`src/rtl/fp64_pkg.sv`:
```
// Shared constants and types for the binary64 divider.
package fp64_pkg;

  localparam int SIGN_W     = 1;
  localparam int EXP_W      = 11;
  localparam int FRAC_W     = 52;
  localparam int SIG_W      = FRAC_W + 1;   // significand including hidden bit
  localparam int QUO_W      = 56;           // quotient bits 2^0 .. 2^-55
  localparam int EXP_CALC_W = 13;           // signed working exponent

  localparam int EXP_BIAS = 1023;
  localparam int EXP_MAX  = 2047;

  localparam logic [63:0] QNAN    = 64'h7FF8_0000_0000_0000;
  localparam logic [63:0] POS_INF = 64'h7FF0_0000_0000_0000;

  typedef enum logic [2:0] {IDLE, CALC, NORM, ROUND, DONE} state_t;

  typedef enum logic [1:0] {ZERO, NORMAL, INF, NAN} fp_class_t;

  typedef struct packed {
    logic overflow;
    logic underflow;
    logic div_by_zero;
    logic invalid;
  } flags_t;

endpackage

```
`src/rtl/fp64_divider_if.sv`:
```
// Request/response bundle between a requester and the binary64 divider.
interface fp64_divider_if;
  logic        start;
  logic [63:0] A;
  logic [63:0] B;
  logic        busy;
  logic        done;
  logic [63:0] quotient;
  logic        overflow;
  logic        underflow;
  logic        div_by_zero;
  logic        invalid;

  modport master (
    output start, A, B,
    input  busy, done, quotient, overflow, underflow, div_by_zero, invalid
  );

  modport slave (
    input  start, A, B,
    output busy, done, quotient, overflow, underflow, div_by_zero, invalid
  );
endinterface

```
`src/rtl/fp64_classify.sv`:
```
// Splits one binary64 operand into fields and classifies it.
// Subnormals are flushed to a signed zero.
module fp64_classify
  import fp64_pkg::*;
(
  input  logic [63:0]      i_op,
  output logic             o_sign,
  output logic [EXP_W-1:0] o_exp,
  output logic [SIG_W-1:0] o_sig,
  output fp_class_t        o_cls
);

  // Field extraction and class decode
  always_comb begin
    // NOTE: every output gets a default before the if/else chain so no branch
    // can leave one unassigned, which would otherwise infer a latch.
    o_sign = i_op[63];
    o_exp  = i_op[62:52];
    o_sig  = {1'b1, i_op[51:0]};
    o_cls  = NORMAL;
    if (i_op[62:52] == '0) begin
      o_cls = ZERO;
      o_exp = '0;
      o_sig = '0;
    end else if (i_op[62:52] == '1) begin
      o_cls = (i_op[51:0] != '0) ? NAN : INF;
    end
  end

endmodule

```
`src/rtl/fp64_divider.sv`:
```
// Multi-cycle binary64 divider: restoring division, one quotient bit per
// cycle, round-to-nearest-even, flush-to-zero on both inputs and outputs.
module fp64_divider
  import fp64_pkg::*;
(
  input  logic          clk,
  input  logic          rst,
  fp64_divider_if.slave bus
);

  localparam logic signed [EXP_CALC_W-1:0] E_MAX_S = EXP_CALC_W'(EXP_MAX);

  logic             w_sign_a, w_sign_b;
  logic [EXP_W-1:0] w_exp_a, w_exp_b;
  logic [SIG_W-1:0] w_sig_a, w_sig_b;
  fp_class_t        w_cls_a, w_cls_b;

  fp64_classify u_cls_a (
    .i_op(bus.A), .o_sign(w_sign_a), .o_exp(w_exp_a), .o_sig(w_sig_a), .o_cls(w_cls_a)
  );
  fp64_classify u_cls_b (
    .i_op(bus.B), .o_sign(w_sign_b), .o_exp(w_exp_b), .o_sig(w_sig_b), .o_cls(w_cls_b)
  );

  state_t                        r_state;
  logic                          r_busy, r_done;
  logic [63:0]                   r_q, r_res;
  flags_t                        r_flags, r_res_flags;
  logic                          r_sign;
  logic signed [EXP_CALC_W-1:0]  r_exp;
  logic [SIG_W:0]                r_rem;
  logic [SIG_W-1:0]              r_div;
  logic [QUO_W-1:0]              r_quo;
  logic [5:0]                    r_cnt;

  logic                          w_sign;
  logic                          w_special;
  logic [63:0]                   w_spec_res;
  flags_t                        w_spec_flags;
  logic signed [EXP_CALC_W-1:0]  w_exp_init;

  assign w_sign     = w_sign_a ^ w_sign_b;
  assign w_exp_init = EXP_CALC_W'({2'b00, w_exp_a}) - EXP_CALC_W'({2'b00, w_exp_b})
                    + EXP_CALC_W'(EXP_BIAS);

  // Special-operand result, resolved at accept time in priority order
  always_comb begin
    w_special    = 1'b1;
    w_spec_res   = '0;
    w_spec_flags = '0;
    if (w_cls_a == NAN || w_cls_b == NAN) begin
      w_spec_res           = QNAN;
      w_spec_flags.invalid = 1'b1;
    end else if ((w_cls_a == ZERO && w_cls_b == ZERO) || (w_cls_a == INF && w_cls_b == INF)) begin
      w_spec_res           = QNAN;
      w_spec_flags.invalid = 1'b1;
    end else if (w_cls_a == INF) begin
      w_spec_res = {w_sign, POS_INF[62:0]};
    end else if (w_cls_b == INF) begin
      w_spec_res = {w_sign, 63'd0};
    end else if (w_cls_b == ZERO) begin
      w_spec_res               = {w_sign, POS_INF[62:0]};
      w_spec_flags.div_by_zero = 1'b1;
    end else if (w_cls_a == ZERO) begin
      w_spec_res = {w_sign, 63'd0};
    end else begin
      w_special = 1'b0;
    end
  end

  logic             w_ge;
  logic [SIG_W-1:0] w_rem_sub;

  // One restoring-division step: subtract the divisor when it fits
  always_comb begin
    w_ge      = r_rem >= {1'b0, r_div};
    w_rem_sub = w_ge ? SIG_W'(r_rem - {1'b0, r_div}) : r_rem[SIG_W-1:0];
  end

  logic                         w_guard, w_sticky, w_up, w_carry;
  logic [FRAC_W-1:0]            w_frac_rnd;
  logic signed [EXP_CALC_W-1:0] w_exp_rnd;
  logic [63:0]                  w_rnd_res;
  flags_t                       w_rnd_flags;

  // Round-to-nearest-even on the normalised quotient, then range check.
  // Kept bits are r_quo[55:3]; r_quo[55] is the hidden bit.
  always_comb begin
    w_guard                = r_quo[2];
    w_sticky               = (|r_quo[1:0]) | (|r_rem);
    w_up                   = w_guard & (w_sticky | r_quo[3]);
    {w_carry, w_frac_rnd}  = {1'b0, r_quo[54:3]} + (FRAC_W + 1)'(w_up);
    w_exp_rnd              = w_carry ? r_exp + 13'sd1 : r_exp;
    w_rnd_res              = '0;
    w_rnd_flags            = '0;
    if (w_exp_rnd >= E_MAX_S) begin
      w_rnd_res            = {r_sign, POS_INF[62:0]};
      w_rnd_flags.overflow = 1'b1;
    end else if (w_exp_rnd <= 13'sd0) begin
      w_rnd_res             = {r_sign, 63'd0};
      w_rnd_flags.underflow = 1'b1;
    end else begin
      w_rnd_res = {r_sign, w_exp_rnd[EXP_W-1:0], w_frac_rnd};
    end
  end

  // Control FSM and datapath registers
  always_ff @(posedge clk) begin
    // NOTE: the synchronous reset clears every datapath register, not just
    // the FSM, so an aborted operation leaves nothing behind for the next one.
    if (rst) begin
      r_state     <= IDLE;
      r_busy      <= 1'b0;
      r_done      <= 1'b0;
      r_q         <= '0;
      r_res       <= '0;
      r_flags     <= '0;
      r_res_flags <= '0;
      r_sign      <= 1'b0;
      r_exp       <= '0;
      r_rem       <= '0;
      r_div       <= '0;
      r_quo       <= '0;
      r_cnt       <= '0;
    end else begin
      // NOTE: non-blocking assignments throughout, so every register in this
      // block samples the pre-edge values regardless of statement order.
      case (r_state)
        IDLE: begin
          r_done <= 1'b0;
          if (r_busy) begin
            r_busy <= 1'b0;             // the done-pulse cycle is the last busy cycle
          end else if (bus.start) begin
            r_busy  <= 1'b1;
            r_q     <= '0;
            r_flags <= '0;
            r_sign  <= w_sign;
            if (w_special) begin
              r_res       <= w_spec_res;
              r_res_flags <= w_spec_flags;
              r_state     <= DONE;
            end else begin
              r_rem   <= {1'b0, w_sig_a};
              r_div   <= w_sig_b;
              r_quo   <= '0;
              r_cnt   <= '0;
              r_exp   <= w_exp_init;
              r_state <= CALC;
            end
          end
        end
        CALC: begin
          r_rem <= {w_rem_sub, 1'b0};
          r_quo <= {r_quo[QUO_W-2:0], w_ge};
          r_cnt <= r_cnt + 6'd1;
          if (r_cnt == 6'(QUO_W - 1)) r_state <= NORM;
        end
        NORM: begin
          if (!r_quo[QUO_W-1]) begin
            r_quo <= {r_quo[QUO_W-2:0], 1'b0};
            r_exp <= r_exp - 13'sd1;
          end
          r_state <= ROUND;
        end
        ROUND: begin
          r_res       <= w_rnd_res;
          r_res_flags <= w_rnd_flags;
          r_state     <= DONE;
        end
        DONE: begin
          r_done  <= 1'b1;
          r_q     <= r_res;
          r_flags <= r_res_flags;
          r_state <= IDLE;
        end
        default: r_state <= IDLE;
      endcase
    end
  end

  assign bus.busy        = r_busy;
  assign bus.done        = r_done;
  assign bus.quotient    = r_q;
  assign bus.overflow    = r_flags.overflow;
  assign bus.underflow   = r_flags.underflow;
  assign bus.div_by_zero = r_flags.div_by_zero;
  assign bus.invalid     = r_flags.invalid;

endmodule

```
`src/flat_wrapper.sv`:
```
// flat-port wrapper written by rule: the top's interface ports become plain ports
module fp64_divider_flat import fp64_pkg::*;
  (clk, rst, bus_start, bus_A, bus_B, bus_busy, bus_done, bus_quotient, bus_overflow, bus_underflow, bus_div_by_zero, bus_invalid);
  fp64_divider_if bus_i ();
  input  logic clk;
  input  logic rst;
  input wire logic [$bits(bus_i.start)-1:0] bus_start;
  input wire logic [$bits(bus_i.A)-1:0] bus_A;
  input wire logic [$bits(bus_i.B)-1:0] bus_B;
  output wire logic [$bits(bus_i.busy)-1:0] bus_busy;
  output wire logic [$bits(bus_i.done)-1:0] bus_done;
  output wire logic [$bits(bus_i.quotient)-1:0] bus_quotient;
  output wire logic [$bits(bus_i.overflow)-1:0] bus_overflow;
  output wire logic [$bits(bus_i.underflow)-1:0] bus_underflow;
  output wire logic [$bits(bus_i.div_by_zero)-1:0] bus_div_by_zero;
  output wire logic [$bits(bus_i.invalid)-1:0] bus_invalid;
  assign bus_i.start = bus_start;
  assign bus_i.A = bus_A;
  assign bus_i.B = bus_B;
  assign bus_busy = bus_i.busy;
  assign bus_done = bus_i.done;
  assign bus_quotient = bus_i.quotient;
  assign bus_overflow = bus_i.overflow;
  assign bus_underflow = bus_i.underflow;
  assign bus_div_by_zero = bus_i.div_by_zero;
  assign bus_invalid = bus_i.invalid;
  fp64_divider u_core (.clk(clk), .rst(rst), .bus(bus_i));
endmodule
```
`config.mk`:
```
export PLATFORM = ihp-sg13g2
export DESIGN_NAME = fp64_divider_flat
export DESIGN_NICKNAME = d
export VERILOG_FILES = /design/src/rtl/fp64_pkg.sv /design/src/rtl/fp64_divider_if.sv /design/src/rtl/fp64_classify.sv /design/src/rtl/fp64_divider.sv /design/src/flat_wrapper.sv
export SDC_FILE = /design/constraint.sdc
export NUM_CORES = 1
export LEC_CHECK = 0
export BUFFER_PORTS_ARGS = -buffer_cell sg13g2_buf_2
export CAP_MARGIN = 0
export CORE_MARGIN = 20
export CORE_UTILIZATION = 45
export DETAILED_ROUTE_END_ITERATION = 7
export HOLD_SLACK_MARGIN = 0.1
export PLACE_DENSITY = 0.67
export SLEW_MARGIN = 40
export SYNTH_ARGS = -nofsm -noshare
export SYNTH_HDL_FRONTEND = slang
export SYNTH_SLANG_ARGS = --single-unit
```
`constraint.sdc`:
```
create_clock -name clk -period 3.3 [get_ports clk]
set_clock_uncertainty 0.1 [all_clocks]
set_input_delay 0.165 -clock clk [delete_from_list [all_inputs] [get_ports clk]]
set_output_delay 0.165 -clock clk [all_outputs]
set_load 0.05 [all_outputs]
```
## Word-level counts from Yosys, hierarchy flattened

Cells that the tools add are included.

| operators by class | value |
|---|---|
| reduce and logical (&&, ||, !) cells | 27 |
| add/subtract/negate cells | 7 |
| bitwise gates (word level) | 6 |
| $lt $le $gt $ge | 3 |
| mux-type cells | 76 |
| equality and inequality tests | 17 |

Operators with widths:

| kind | count |
|---|---|
| $mux W64 | 11 |
| $pmux W64 S2 | 2 |
| $mux W56 | 4 |
| $pmux W56 S3 | 1 |
| $mux W54 | 3 |
| $mux W53 | 3 |
| $mux W63 | 2 |
| $pmux W54 S2 | 1 |
| $reduce_bool A52 Y1 | 2 |
| $mux W13 | 5 |
| $ge A54 B53 Y1 | 1 |
| $reduce_or A54 Y1 | 1 |
| $add A52 B1 Y53 | 1 |
| $sub A53 B53 Y53 | 1 |
| $pmux W13 S2 | 1 |
| $eq A11 B11 Y1 const B | 2 |
| $logic_not A11 Y1 | 2 |
| $mux W11 | 2 |
| $mux W1 | 20 |
| $mux W4 | 5 |
| $mux W6 | 3 |
| $pmux W4 S2 | 2 |
| $reduce_and A4 Y1 | 4 |
| $add A13 B10 Y13 const B | 1 |
| 31 further kinds | 56 |

| storage, ports and cells | value |
|---|---|
| logic and storage cells | 156 |
| output and inout port bits | 70 |
| bits in registers | 324 |
| input bits | 131 |

## Logic depth before layout (Yosys ltp)

Gate-level depths: netlist of the first run.

| depth | value |
|---|---|
| word-level depth | 15 |
| gate-level depth with buffers | 28 |
| gate-level depth less buffers | 19 |

## By module

A second synthesis of the first run with hierarchy kept.

| second synthesis, totals | value |
|---|---|
| cells, all modules | 2640 |
| area total of the unflattened synthesis | 37933.9 µm² |

By module, submodules not included:

| module | cells each | area each (µm²) | instances |
|---|---|---|---|
| fp64_divider | 2444 | 35658.7 | 1 |
| fp64_classify | 98 | 1137.6 | 2 |

## Worst setup path before layout of the first run

No wires, ideal clock.

| path | value |
|---|---|
| path type | flip-flop to flip-flop |
| start | register u_core.r_quo[5] |
| end | register u_core.r_res[42] |
| stages on the path, launching flop included | 29 |
| period minus slack after synthesis | 3422 ps |
| setup time | 127 ps |
| data arrival time | 3195 ps |
| path slack | -122 ps |
| path through | dfrbpq_1 -> buf_8 -> and4_1 -> buf_8 -> nand4_1 -> nor2_2 -> and4_1 -> buf_8 -> nand3_1 -> nor2_2 -> nand3_1 -> nor2_2 -> nand3_1 -> nor2_2 -> and4_1 -> buf_8 -> and4_1 -> buf_2 -> and2_1 -> buf_2 -> and3_2 -> buf_8 -> nor2b_2 -> buf_4 -> and2_1 -> buf_2 -> nand3_1 -> xor2_1 -> o21ai_1 |

| on the way | value |
|---|---|
| cells in the longest elaborated chain, start to end | 6 |
| elaborated cells between the ends (all ways) | 7 |
| classes of those cells | add/sub: 1; order compare: 2; mux: 4 |

Ends and longest elaborated chain:

| item | RTL line | source |
|---|---|---|
| start, declared | fp64_divider.sv:33 | `logic [QUO_W-1:0] r_quo;` |
| start signal, assigned | fp64_divider.sv:154 | `r_quo <= {r_quo[QUO_W-2:0], w_ge};` |
| start signal, assigned | fp64_divider.sv:160 | `r_quo <= {r_quo[QUO_W-2:0], 1'b0};` |
| $add A52 B1 Y53 (*) | fp64_divider.sv:92 | `{w_carry, w_frac_rnd} = {1'b0, r_quo[54:3]} + (FRAC_W + 1)'(w_up);` |
| $mux W13 | fp64_divider.sv:93 | `w_exp_rnd = w_carry ? r_exp + 13'sd1 : r_exp;` |
| $le A13 B1 Y1 | fp64_divider.sv:99 | `end else if (w_exp_rnd <= 13'sd0) begin` |
| $mux W63 | fp64_divider.sv:99 |  |
| $mux W63 (*) | fp64_divider.sv:96 | `if (w_exp_rnd >= E_MAX_S) begin` |
| $pmux W64 S2 (*) | fp64_divider.sv:128 | `case (r_state)` |
| end signal, assigned | fp64_divider.sv:139 | `r_res <= w_spec_res;` |
| end signal, assigned | fp64_divider.sv:166 | `r_res <= w_rnd_res;` |
| end, declared | fp64_divider.sv:27 | `logic [63:0] r_q, r_res;` |

Every way passes the cells marked *; elsewhere a longest branch is shown, timed or not.
A chain may end at the register's enable or synchronous reset.

## Worst setup path after layout of the first run

| path | value |
|---|---|
| start | register u_core.r_div[0] |
| end | register u_core.r_rem[2] |

| on the way | value |
|---|---|
| cells in the longest elaborated chain, start to end | 3 |
| elaborated cells between the ends (all ways) | 4 |
| classes of those cells | add/sub: 1; order compare: 1; mux: 2 |

Ends and longest elaborated chain:

| item | RTL line | source |
|---|---|---|
| start, declared | fp64_divider.sv:32 | `logic [SIG_W-1:0] r_div;` |
| start signal, assigned | fp64_divider.sv:144 | `r_div <= w_sig_b;` |
| $sub A53 B53 Y53 or $ge A54 B53 Y1 (tied branches) | fp64_divider.sv:77, fp64_divider.sv:76 |  |
| $mux W53 (*) | fp64_divider.sv:77 | `w_rem_sub = w_ge ? SIG_W'(r_rem - {1'b0, r_div}) : r_rem[SIG_W-1:0];` |
| $pmux W54 S2 (*) | fp64_divider.sv:128 |  |
| end signal, assigned | fp64_divider.sv:143 | `r_rem <= {1'b0, w_sig_a};` |
| end signal, assigned | fp64_divider.sv:153 | `r_rem <= {w_rem_sub, 1'b0};` |
| end, declared | fp64_divider.sv:31 | `logic [SIG_W:0] r_rem;` |

Marks and branches as above.

==> results of run 1 <==
[sequential cells by signal (all words and copies together) (netlist names), 3 cells and up]
signal,cells
u_core.bus.quotient,64
u_core.r_res,64
u_core.r_quo,56
u_core.r_rem,54
u_core.r_div,53
u_core.r_exp,13
u_core.r_cnt,6
u_core.r_res_flags,4
u_core.r_state,3
[per-layer routing]
layer	track usage	share of wire	vias up
Metal3	0.158	0.45	515
Metal1	-	-	9497
Metal4	0.00292	0.039	10
Metal2	0.234	0.51	8270
Metal5	0	0.00083	-
[kinds of logic (layout without fill, tap and decap cells)]
family / after synthesis / in the layout / synth area share
muxes: 4 / 4 / 0.00202
other: 1 / 324 / 0.000202
xor gates and xnor gates: 185 / 185 / 0.0747
DFF: 324 / 324 / 0.442
and+or+nand+nor: 961 / 961 / 0.224
AOI/OAI and AO/OA: 581 / 581 / 0.163
buffers and inverters: 429 / 729 / 0.0947
[report_power, final]
group	internal, mW	total, mW	switching, mW
Clock	2.51	3.75	1.24
Sequential	5.58	5.76	0.181
Combinational	1.02	2.34	1.32
[critical path, delay by kind of cell (launching register included)]
family / cells / cell delay (ns)
buffers and inverters: 33 / 2.38
and+or+nand+nor: 2 / 0.21
DFF: 1 / 0.19
xor gates and xnor gates: 2 / 0.17
AOI/OAI and AO/OA: 1 / 0.08
[Yosys cell counts (4+ instances only)]
cell / number / area [sq um]
inv_1: 100 / 544
xor2_1: 54 / 784
and4_1: 12 / 174
nand4_1: 29 / 316
buf_8: 11 / 259
a221oi_1: 50 / 726
a22oi_1: 139 / 1510
dfrbpq_1: 324 / 15900
nor2_1: 291 / 2110
nor4_1: 58 / 631
buf_1: 262 / 1900
nand2b_1: 63 / 572
mux2_1: 4 / 72.6
buf_16: 5 / 227
nor2b_1: 67 / 608
and2_1: 30 / 272
xnor2_1: 131 / 1900
nor3_1: 52 / 472
buf_2: 49 / 445
nand2_1: 270 / 1960
o21ai_1: 183 / 1660
nand3b_1: 6 / 76.2
a21oi_1: 193 / 1750
and3_1: 16 / 203
nor2_2: 6 / 65.3
nand3_1: 40 / 363
or2_1: 12 / 109
a21o_1: 16 / 203
[stage by stage]
step	setup TNS (ns)	hold slack (ns)	worst slack [ns]	cells
floorplan	-0.491	0.163	-0.0315	2808
global placement	-0.00540	0.176	-0.00145	2888
detailed placement	-1.92	0.179	-0.0941	2888
CTS	0	0.104	0.0236	3060
global route	-0.496	0.130	-0.147	3108
finish	0	0.150	0.0324	3108
[path summary, 6_finish.rpt]
kind | from | end | slack, ns | depth (start not counted)
setup / recovery | u_core.r_div[0] | u_core.r_rem[2] | 0.03 | 38
hold / removal | bus_B[61] | u_core.r_res_flags[1] | 0.15 | 4
hold reg to reg | u_core.r_res[19] | u_core.r_res[19] | 0.18 | 2
setup reg to reg | u_core.r_div[0] | u_core.r_rem[2] | 0.03 | 38
[final cells by class]
class / count / area [sq um] / share of cell area
Multi-Input combinational cell: 1731 / 16700 / 0.382
Clock buffer: 57 / 2590 / 0.0590
Sequential cell: 324 / 15900 / 0.363
Tie cell: 324 / 2350 / 0.0537
Inverter: 100 / 546 / 0.0125
Clock inverter: 1 / 10.9 / 0.000249
Timing Repair Buffer: 571 / 5710 / 0.130
[timing repair]
action                                  in CTS  in global routing
setup buffers                                4                 49
hold buffers                               110                  0
endpoints found under the hold margin      111                  0
pin swaps                                    2                 20
resized for setup                            0                 18
endpoints found under the setup margin      43                110
==> flow_metrics.tcl, run 1 <==
set metrics [dict create \
    status "complete, no violations" \
    die_h_microns 323 \
    worstSetupEndpointType "register" \
    fin_crit_sh 0.990 \
    metal2_length_microns 40700 \
    fillers 4398 \
    route.detailed.drc 0 \
    fin_util 0.555 \
    grt_usage 0.0966 \
    root_buffer "buf_16" \
    cts.sinks 324 \
    core_sq_mm 0.0789 \
    path_clk_slew_ns 0.03 \
    tritoncts "done" \
    p_per_area_mw_per_mm2 271 \
    grt_pass1_wl_microns 120000 \
    drv_slew 0 \
    cts.path.max_buffers 3 \
    grt_pass1_vias 18000 \
    critPathMaxFanout 3 \
    num_vias 18300 \
    worst_path_most_repeated_cell "buf_1" \
    drv_fanout 0 \
    dp_hpwl_microns 61600 \
    finalSetupViolCount 0 \
    grt_max_degree 9 \
    row_count 74 \
    maxCapViolations 0 \
    slowest_stage "dfrbpq_2" \
    final_common_cell "tiehi" \
    vias_per_cell 5.89 \
    wl_metal3_microns 35800 \
    relSlewSlack 0.771 \
    wire_per_inst_microns 25.6 \
    tapCellCount 0 \
    syn_area_sq_mm 0.0360 \
    clkLatencyLatePin_ns 0.28 \
    postLayoutCellArea_sq_mm 0.0438 \
    first_iter_violations 918 \
    routabilityCongestion 0.541 \
    drt_pass1_iterations 5 \
    drive_above_1_share 0.0997 \
    cts_max_level 3 \
    worst_pin_slew_ns 0.573 \
    synthFlopType "dfrbpq_1" \
    syn_inst 2485 \
    gr-total-overflow 0 \
    die_x_microns 323 \
    layout_common_cells "tiehi, dfrbpq_1, nor2_1" \
    total_power_mw 11.9 \
    leakagePower_nw 2430 \
    syn2layout_area_growth_pct 21.8 \
    num_antenna_cells 0 \
    synth_cell_types 37 \
    finalWirelength_microns 79700 \
    ir_worst_vdd_mv 9.16 \
    syn_area_per_cell_sq_um 14.5 \
    wl_metal4_microns 3130 \
    synth_warnings 1 \
    cp.arrival_ns 3.32 \
    finalHoldViolCount 0 \
    start_util 0.455 \
    cts_buffers 50 \
    fin_nets 3233 \
    fmax_ghz 0.306 \
    ios 201 \
    critPathLaunchType "register" \
    ant_nets 0 \
    post-route-min-period_ns 3.27 \
    fp.dieArea_sq_mm 0.104 \
    yosysSeqAreaShare 0.442 \
    worst-setup-path-type "register to register" \
    grt_antenna_before_repair 0 \
    ys_ff_latch 324 \
    max_stage_delay_ns 0.19 \
    critPathRequiredTime_ns 3.35 \
    dpl_cell_area_sq_mm 0.0390 \
    hp-class "input pin to register" \
    port_buffers 200 \
]
(Power assumes the default switching activity.)
==> inputs of run 2 (changes only) <==
--- a/config.mk
+++ b/config.mk
@@ -5,7 +5,8 @@
 export SDC_FILE = /design/constraint.sdc
 export NUM_CORES = 1
 export LEC_CHECK = 0
-export BUFFER_PORTS_ARGS = -buffer_cell sg13g2_buf_2
+export ABC_AREA = 1
+export BUFFER_PORTS_ARGS = -buffer_cell sg13g2_buf_4
 export CAP_MARGIN = 0
 export CORE_MARGIN = 20
 export CORE_UTILIZATION = 45
==> run 2 against run 1 <==
  * Global-route usage grew 0.67 points
  * Via count rose by 11%
  * Clock power is essentially flat
  * Cell count is 17% higher
  * The run now ends with negative setup slack unresolved
  * Critical path depth down 6
  * Power is 17% higher
  * Critical endpoint is now u_core.r_res[47]
  * Sequential power grew 3%
==> flow_metrics.tcl, run 2 <==
set metrics [dict create \
    gr-usage-metal2 0.268 \
    r2r-end "u_core.r_res[47]" \
    worstSetupEndpointType "register" \
    syn_area_per_cell_sq_um 13.2 \
    wire_per_inst_microns 22.9 \
    synth_cell_types 33 \
    dp_slack_ns -0.302 \
    cp.arrival_ns 3.62 \
    route.detailed.drc 0 \
    grt_usage 0.103 \
    num_vias 20400 \
    register_area_sq_mm 0.0159 \
    row_count 74 \
    fillers 4154 \
    critPathMaxFanout 8 \
    yosysSeqAreaShare 0.438 \
    cp-startpoint "u_core.r_rem[44]" \
    relSlewSlack 0.842 \
    routabilityCongestion 0.524 \
    die_h_microns 324 \
    cts_buffers 50 \
    crit_end "u_core.r_res[47]" \
    finalWirelength_microns 83600 \
    hp-class "input pin to register" \
    fin_util 0.611 \
    grt_pass1_vias 20300 \
    pwr-share-comb 0.303 \
    syn2layout_area_growth_pct 33.7 \
    violations "negative setup slack" \
    synth_xor_area_frac 0.0432 \
    max_stage_delay_ns 0.19 \
    whs_path_depth 3 \
    finalSetupViolCount 65 \
    synth_compound_area_frac 0.156 \
    slowest_stage "dfrbpq_2" \
    port_buffers 200 \
    metal4_usage 0.00550 \
    hold_ws_ns 0.109 \
    path_clk_slew_ns 0.03 \
    tritoncts "done" \
    multiInputGateArea_sq_mm 0.0174 \
    reg2reg_from "u_core.r_rem[44]" \
    dpl_cell_area_sq_mm 0.0435 \
    synth_area_leaders "dfrbpq_1, nand2_1, a21oi_1" \
    yosysMostFrequentCell "nand2_1" \
    synth_warnings 1 \
    rr_worst_depth 32 \
    pwr-share-seq 0.427 \
    worst-setup-path-type "register to register" \
    grt_max_degree 9 \
    final_common_cell "nand2_1" \
    synthFlopType "dfrbpq_1" \
    drive_above_1_share 0.135 \
    grt_pass1_wl_microns 131000 \
    ir_worst_vdd_mv 9.09 \
    cts.path.max_buffers 3 \
    post-route-min-period_ns 3.58 \
    fin_ws_ns -0.283 \
    p_switching_mw 3.83 \
    synth_comb_area_leader "simple AND/OR/NAND/NOR gates" \
    syn_area_sq_mm 0.0363 \
    finalNonFillerCells 3651 \
    cts_max_level 3 \
    postLayoutCellArea_sq_mm 0.0485 \
    finalHoldViolCount 0 \
    num_antenna_cells 0 \
    fp.dieArea_sq_mm 0.105 \
    tapCellCount 0 \
    maxCapViolations 0 \
    place_inst 3460 \
    fmax_ghz 0.279 \
    power.internal_mw 10.0 \
    p_per_area_mw_per_mm2 286 \
    cts.sinks 324 \
    synth_top_area_frac 0.438 \
    start_util 0.457 \
    drv_slew 0 \
    gr-max-usage-layer "Metal2" \
    synth_top_area_cell "dfrbpq_1" \
    clockPowerShare 0.270 \
    layout_common_cells "nand2_1, a21oi_1, buf_1" \
    clkLatencyLatePin_ns 0.28 \
    worst_path_most_repeated_cell "nand4_1" \
    tns_ns -13.63 \
    critPathLaunchType "register" \
    grt_setup_unrepaired "yes" \
    yosys-top-cells-count "nand2_1, a21oi_1, dfrbpq_1" \
    dp_hpwl_microns 66200 \
    syn_inst 2747 \
    switching_share 0.276 \
    worst_pin_slew_ns 0.396 \
    total_power_mw 13.9 \
    first_iter_violations 1007 \
    vias_per_cell 5.58 \
    ios 201 \
    leakagePower_nw 2240 \
    worstHoldStart "bus_A[6]" \
    gr-total-overflow 0 \
    drt_pass1_iterations 5 \
    ant_nets 0 \
    critPathRequiredTime_ns 3.34 \
    fin_nets 3776 \
    synth_simple_gate_area_frac 0.275 \
    drv_fanout 0 \
    grt_antenna_before_repair 0 \
    status "finished, violations left" \
    fin_crit_sh 1.09 \
    r2r_slack_ns -0.28 \
    muxShareOfSynthArea 0 \
    die_x_microns 324 \
    ys_ff_latch 324 \
    root_buffer "buf_16" \
    grt_util_metal3 0.152 \
    core_sq_mm 0.0794 \
]
[run 2: changes by cell type in the layout (fill, tap and decap cells not counted), sizes merged, moves of 39 or more]
cell,previous run,this run
a221oi,50,3
o21ai,183,125
xnor2,131,78
buf,518,685
a21oi,193,393
a22oi,139,75
inv,101,255
nand4,29,68
nand3,40,84
nand2,271,578
[run 2: what timing repair did]
action / CTS / global route
setup buffers: 14 / 14
setup endpoints to repair: 119 / 128
gates cloned: 0 / 0
gates resized for setup: 33 / 65
pin swaps: 37 / 35
hold endpoints to repair: 118 / 0
hold buffers: 106 / 0
[run 2: layer usage]
| layer | vias up | wire [microns] | part of all wire |
|---|---|---|---|
| Metal4 | 7 | 4180 | 0.050 |
| Metal2 | 9044 | 45600 | 0.54 |
| Metal1 | 10700 | - | - |
| Metal3 | 576 | 33800 | 0.40 |
| Metal5 | - | 25 | 0.00030 |
[run 2: worst max-delay path: cells and delay by family (launching register included)]
| family | cells | cell delay, ns |
|---|---|---|
| AND/OR/NAND/NOR | 22 | 2.12 |
| buffers and inverters | 8 | 0.78 |
| flip-flops | 1 | 0.19 |
| AO/OA/AOI/OAI | 1 | 0.12 |
| XOR/XNOR | 1 | 0.11 |
[run 2: cell type report]
type                    count  share of cell area
multi-input cells        1957               0.360
flip-flops and latches    324               0.329
repair buffers            734               0.179
clock buffers              57              0.0533
tie cells                 324              0.0485
inverters                 254              0.0309
clock inverters             1            0.000224
[run 2: worst min-delay path by stage]
| stage | to | slack, ns |
|---|---|---|
| floorplan | u_core.r_cnt[5] | 0.16 |
| global placement | u_core.r_cnt[5] | 0.18 |
| detailed placement | u_core.r_cnt[2] | 0.20 |
| CTS | u_core.r_rem[51] | 0.11 |
| global route | u_core.r_rem[6] | 0.12 |
| finish | u_core.r_rem[6] | 0.11 |
[run 2: logic make-up after synthesis]
family          after synthesis
other cells                   1
buf+inv                     465
simple gates               1244
xor+xnor                    108
flops                       324
compound gates              605
[run 2: power groups by stage]
stage / Sequential [mW] / Clock [mW] / Combinational, mW
final: 5.93 / 3.74 / 4.20
after floorplan: 5.93 / 0 / 2.50
after global routing: 5.95 / 3.92 / 4.65
after global placement: 5.95 / 0 / 3.79
after detailed placement: 5.97 / 0 / 3.86
after CTS: 5.92 / 3.78 / 4.02
==> inputs of run 3 (changes only) <==
--- a/config.mk
+++ b/config.mk
@@ -13,6 +13,7 @@
 export DETAILED_ROUTE_END_ITERATION = 7
 export HOLD_SLACK_MARGIN = 0.1
 export PLACE_DENSITY = 0.67
+export RECOVER_POWER = 100
 export SLEW_MARGIN = 40
 export SYNTH_ARGS = -nofsm -noshare
 export SYNTH_HDL_FRONTEND = slang
==> run 3 against run 2 <==
  * The flow still finishes with violations (negative setup slack)
  * Sequential share of layout area grew 0.40 points
  * Power shrank 0.28%
  * Clock power is essentially flat
  * Fmax is essentially flat
  * Global-route usage is the same
  * Non-clock buffer count is the same
  * Die area is the same
  * Utilization shrank 0.74 points
  * Critical path depth is the same
  * Critical endpoint unchanged
  * Flip-flop and latch count is the same
  * Sequential power is essentially flat
  * Via count is essentially flat
==> flow_metrics.tcl, run 3 (synthesized netlist as in run 2, its figures left out) <==
set metrics [dict create \
    status "finished, violations left" \
    violations "negative setup slack" \
    grt_antenna_before_repair 0 \
    num_antenna_cells 0 \
    vias_per_cell 5.57 \
    critPathRequiredTime_ns 3.34 \
    grt_pass1_wl_microns 131000 \
    ios 201 \
    drv_slew 0 \
    slowest_stage "dfrbpq_2" \
    rr_worst_depth 32 \
    tapCellCount 0 \
    clkLatencyLatePin_ns 0.28 \
    gr-total-overflow 0 \
    syn2layout_area_growth_pct 32.1 \
    worst_pin_slew_ns 0.396 \
    row_count 74 \
    fillers 4220 \
    finalWirelength_microns 83600 \
    fin_ws_ns -0.284 \
    die_h_microns 324 \
    num_vias 20300 \
    die_x_microns 324 \
    dp_hpwl_microns 66200 \
    cp.arrival_ns 3.62 \
    root_buffer "buf_16" \
    switching_share 0.276 \
    tritoncts "done" \
    grt_usage 0.103 \
    hold_ws_ns 0.110 \
    grt_setup_unrepaired "yes" \
    core_sq_mm 0.0794 \
    post-route-min-period_ns 3.58 \
    leakagePower_nw 2260 \
    p_per_area_mw_per_mm2 289 \
    clockPowerShare 0.271 \
    tns_ns -13.66 \
    whs_path_depth 3 \
    fin_crit_sh 1.09 \
    fin_util 0.604 \
    grt_max_degree 9 \
    critPathLaunchType "register" \
    path_clk_slew_ns 0.03 \
    cts.sinks 324 \
    cts_buffers 50 \
    ant_nets 0 \
    cts.path.max_buffers 3 \
    grt_pass1_vias 20300 \
    pwr-share-comb 0.301 \
    worst_path_most_repeated_cell "nand4_1" \
    ir_worst_vdd_mv 9.09 \
    place_inst 3460 \
    drv_fanout 0 \
    port_buffers 200 \
    finalSetupViolCount 65 \
    drive_above_1_share 0.113 \
    max_stage_delay_ns 0.19 \
    first_iter_violations 982 \
    worst-setup-path-type "register to register" \
    hp-class "input pin to register" \
    start_util 0.457 \
    crit_end "u_core.r_res[47]" \
    relSlewSlack 0.842 \
    layout_common_cells "nand2_1, buf_1, a21oi_1" \
    fmax_ghz 0.279 \
    r2r-end "u_core.r_res[47]" \
    worstSetupEndpointType "register" \
    r2r_slack_ns -0.28 \
    finalHoldViolCount 0 \
    drt_pass1_iterations 5 \
    cp-startpoint "u_core.r_rem[44]" \
    p_switching_mw 3.82 \
    fp.dieArea_sq_mm 0.105 \
    wire_per_inst_microns 22.9 \
    routabilityCongestion 0.524 \
    pwr-share-seq 0.428 \
    critPathMaxFanout 8 \
    finalNonFillerCells 3651 \
    route.detailed.drc 0 \
    maxCapViolations 0 \
    final_common_cell "nand2_1" \
    reg2reg_from "u_core.r_rem[44]" \
    fin_nets 3776 \
    power.internal_mw 10.0 \
    cts_max_level 3 \
]
run 3: power groups by stage:
stage / sequential (mW) / clock, mW / combinational, mW
5_1_grt: 5.95 / 3.92 / 4.62
3_5_place_dp: 5.97 / 0 / 3.86
3_3_place_gp: 5.95 / 0 / 3.79
2_1_floorplan: 5.93 / 0 / 2.50
4_1_cts: 5.92 / 3.78 / 4.02
6_report: 5.93 / 3.74 / 4.17
run 3: worst min path at each step:
stage | from | to
3_3_place_gp | u_core.r_cnt[5] | u_core.r_cnt[5]
2_1_floorplan | u_core.r_cnt[5] | u_core.r_cnt[5]
4_1_cts | bus_A[51] | u_core.r_rem[51]
5_1_grt | bus_A[6] | u_core.r_rem[6]
3_5_place_dp | u_core.r_cnt[2] | u_core.r_cnt[2]
6_report | bus_A[6] | u_core.r_rem[6]
run 3: area by class of cell:
cell class | count | area, sq um | share of cell area
clock buffers | 57 | 2590 | 0.0540
flip-flops and latches | 324 | 15900 | 0.333
clock inverters | 1 | 10.9 | 0.000227
multi-input cells | 1957 | 17400 | 0.364
inverters | 254 | 1500 | 0.0313
repair buffers | 734 | 8080 | 0.169
tie cells | 324 | 2350 | 0.0491
run 3: metrics by stage:
step / setup WS (ns) / instance area (sq um) / power (mW)
2_1_floorplan: -0.151 / 38900 / 8.43
3_3_place_gp: -0.170 / 43500 / 9.74
3_5_place_dp: -0.302 / 43500 / 9.83
4_1_cts: -0.286 / 48100 / 13.7
5_1_grt: -0.628 / 47900 / 14.5
6_report: -0.284 / 47900 / 13.8
run 3: per-layer routing:
layer	wire (microns)	vias to the layer above	track usage
Metal1	-	10700	-
Metal2	45400	9013	0.268
Metal3	33800	591	0.152
Metal4	4330	8	0.00550
Metal5	38	-	0
run 3: what timing repair did:
| action | CTS | global route |
|---|---|---|
| pin swaps | 37 | 35 |
| gates cloned | 0 | 0 |
| endpoints found under the setup margin | 119 | 128 |
| setup buffers | 14 | 14 |
| endpoints found under the hold margin | 118 | 0 |
| resized for setup | 33 | 65 |
| hold buffers | 106 | 0 |
run 3: worst max-delay path: cells and delay by family (launching register included):
family	cells	cell delay, ns
DFF	1	0.19
and+or+nand+nor	22	2.12
AOI/OAI and AO/OA	1	0.12
buffers and inverters	8	0.77
xor gates and xnor gates	1	0.11
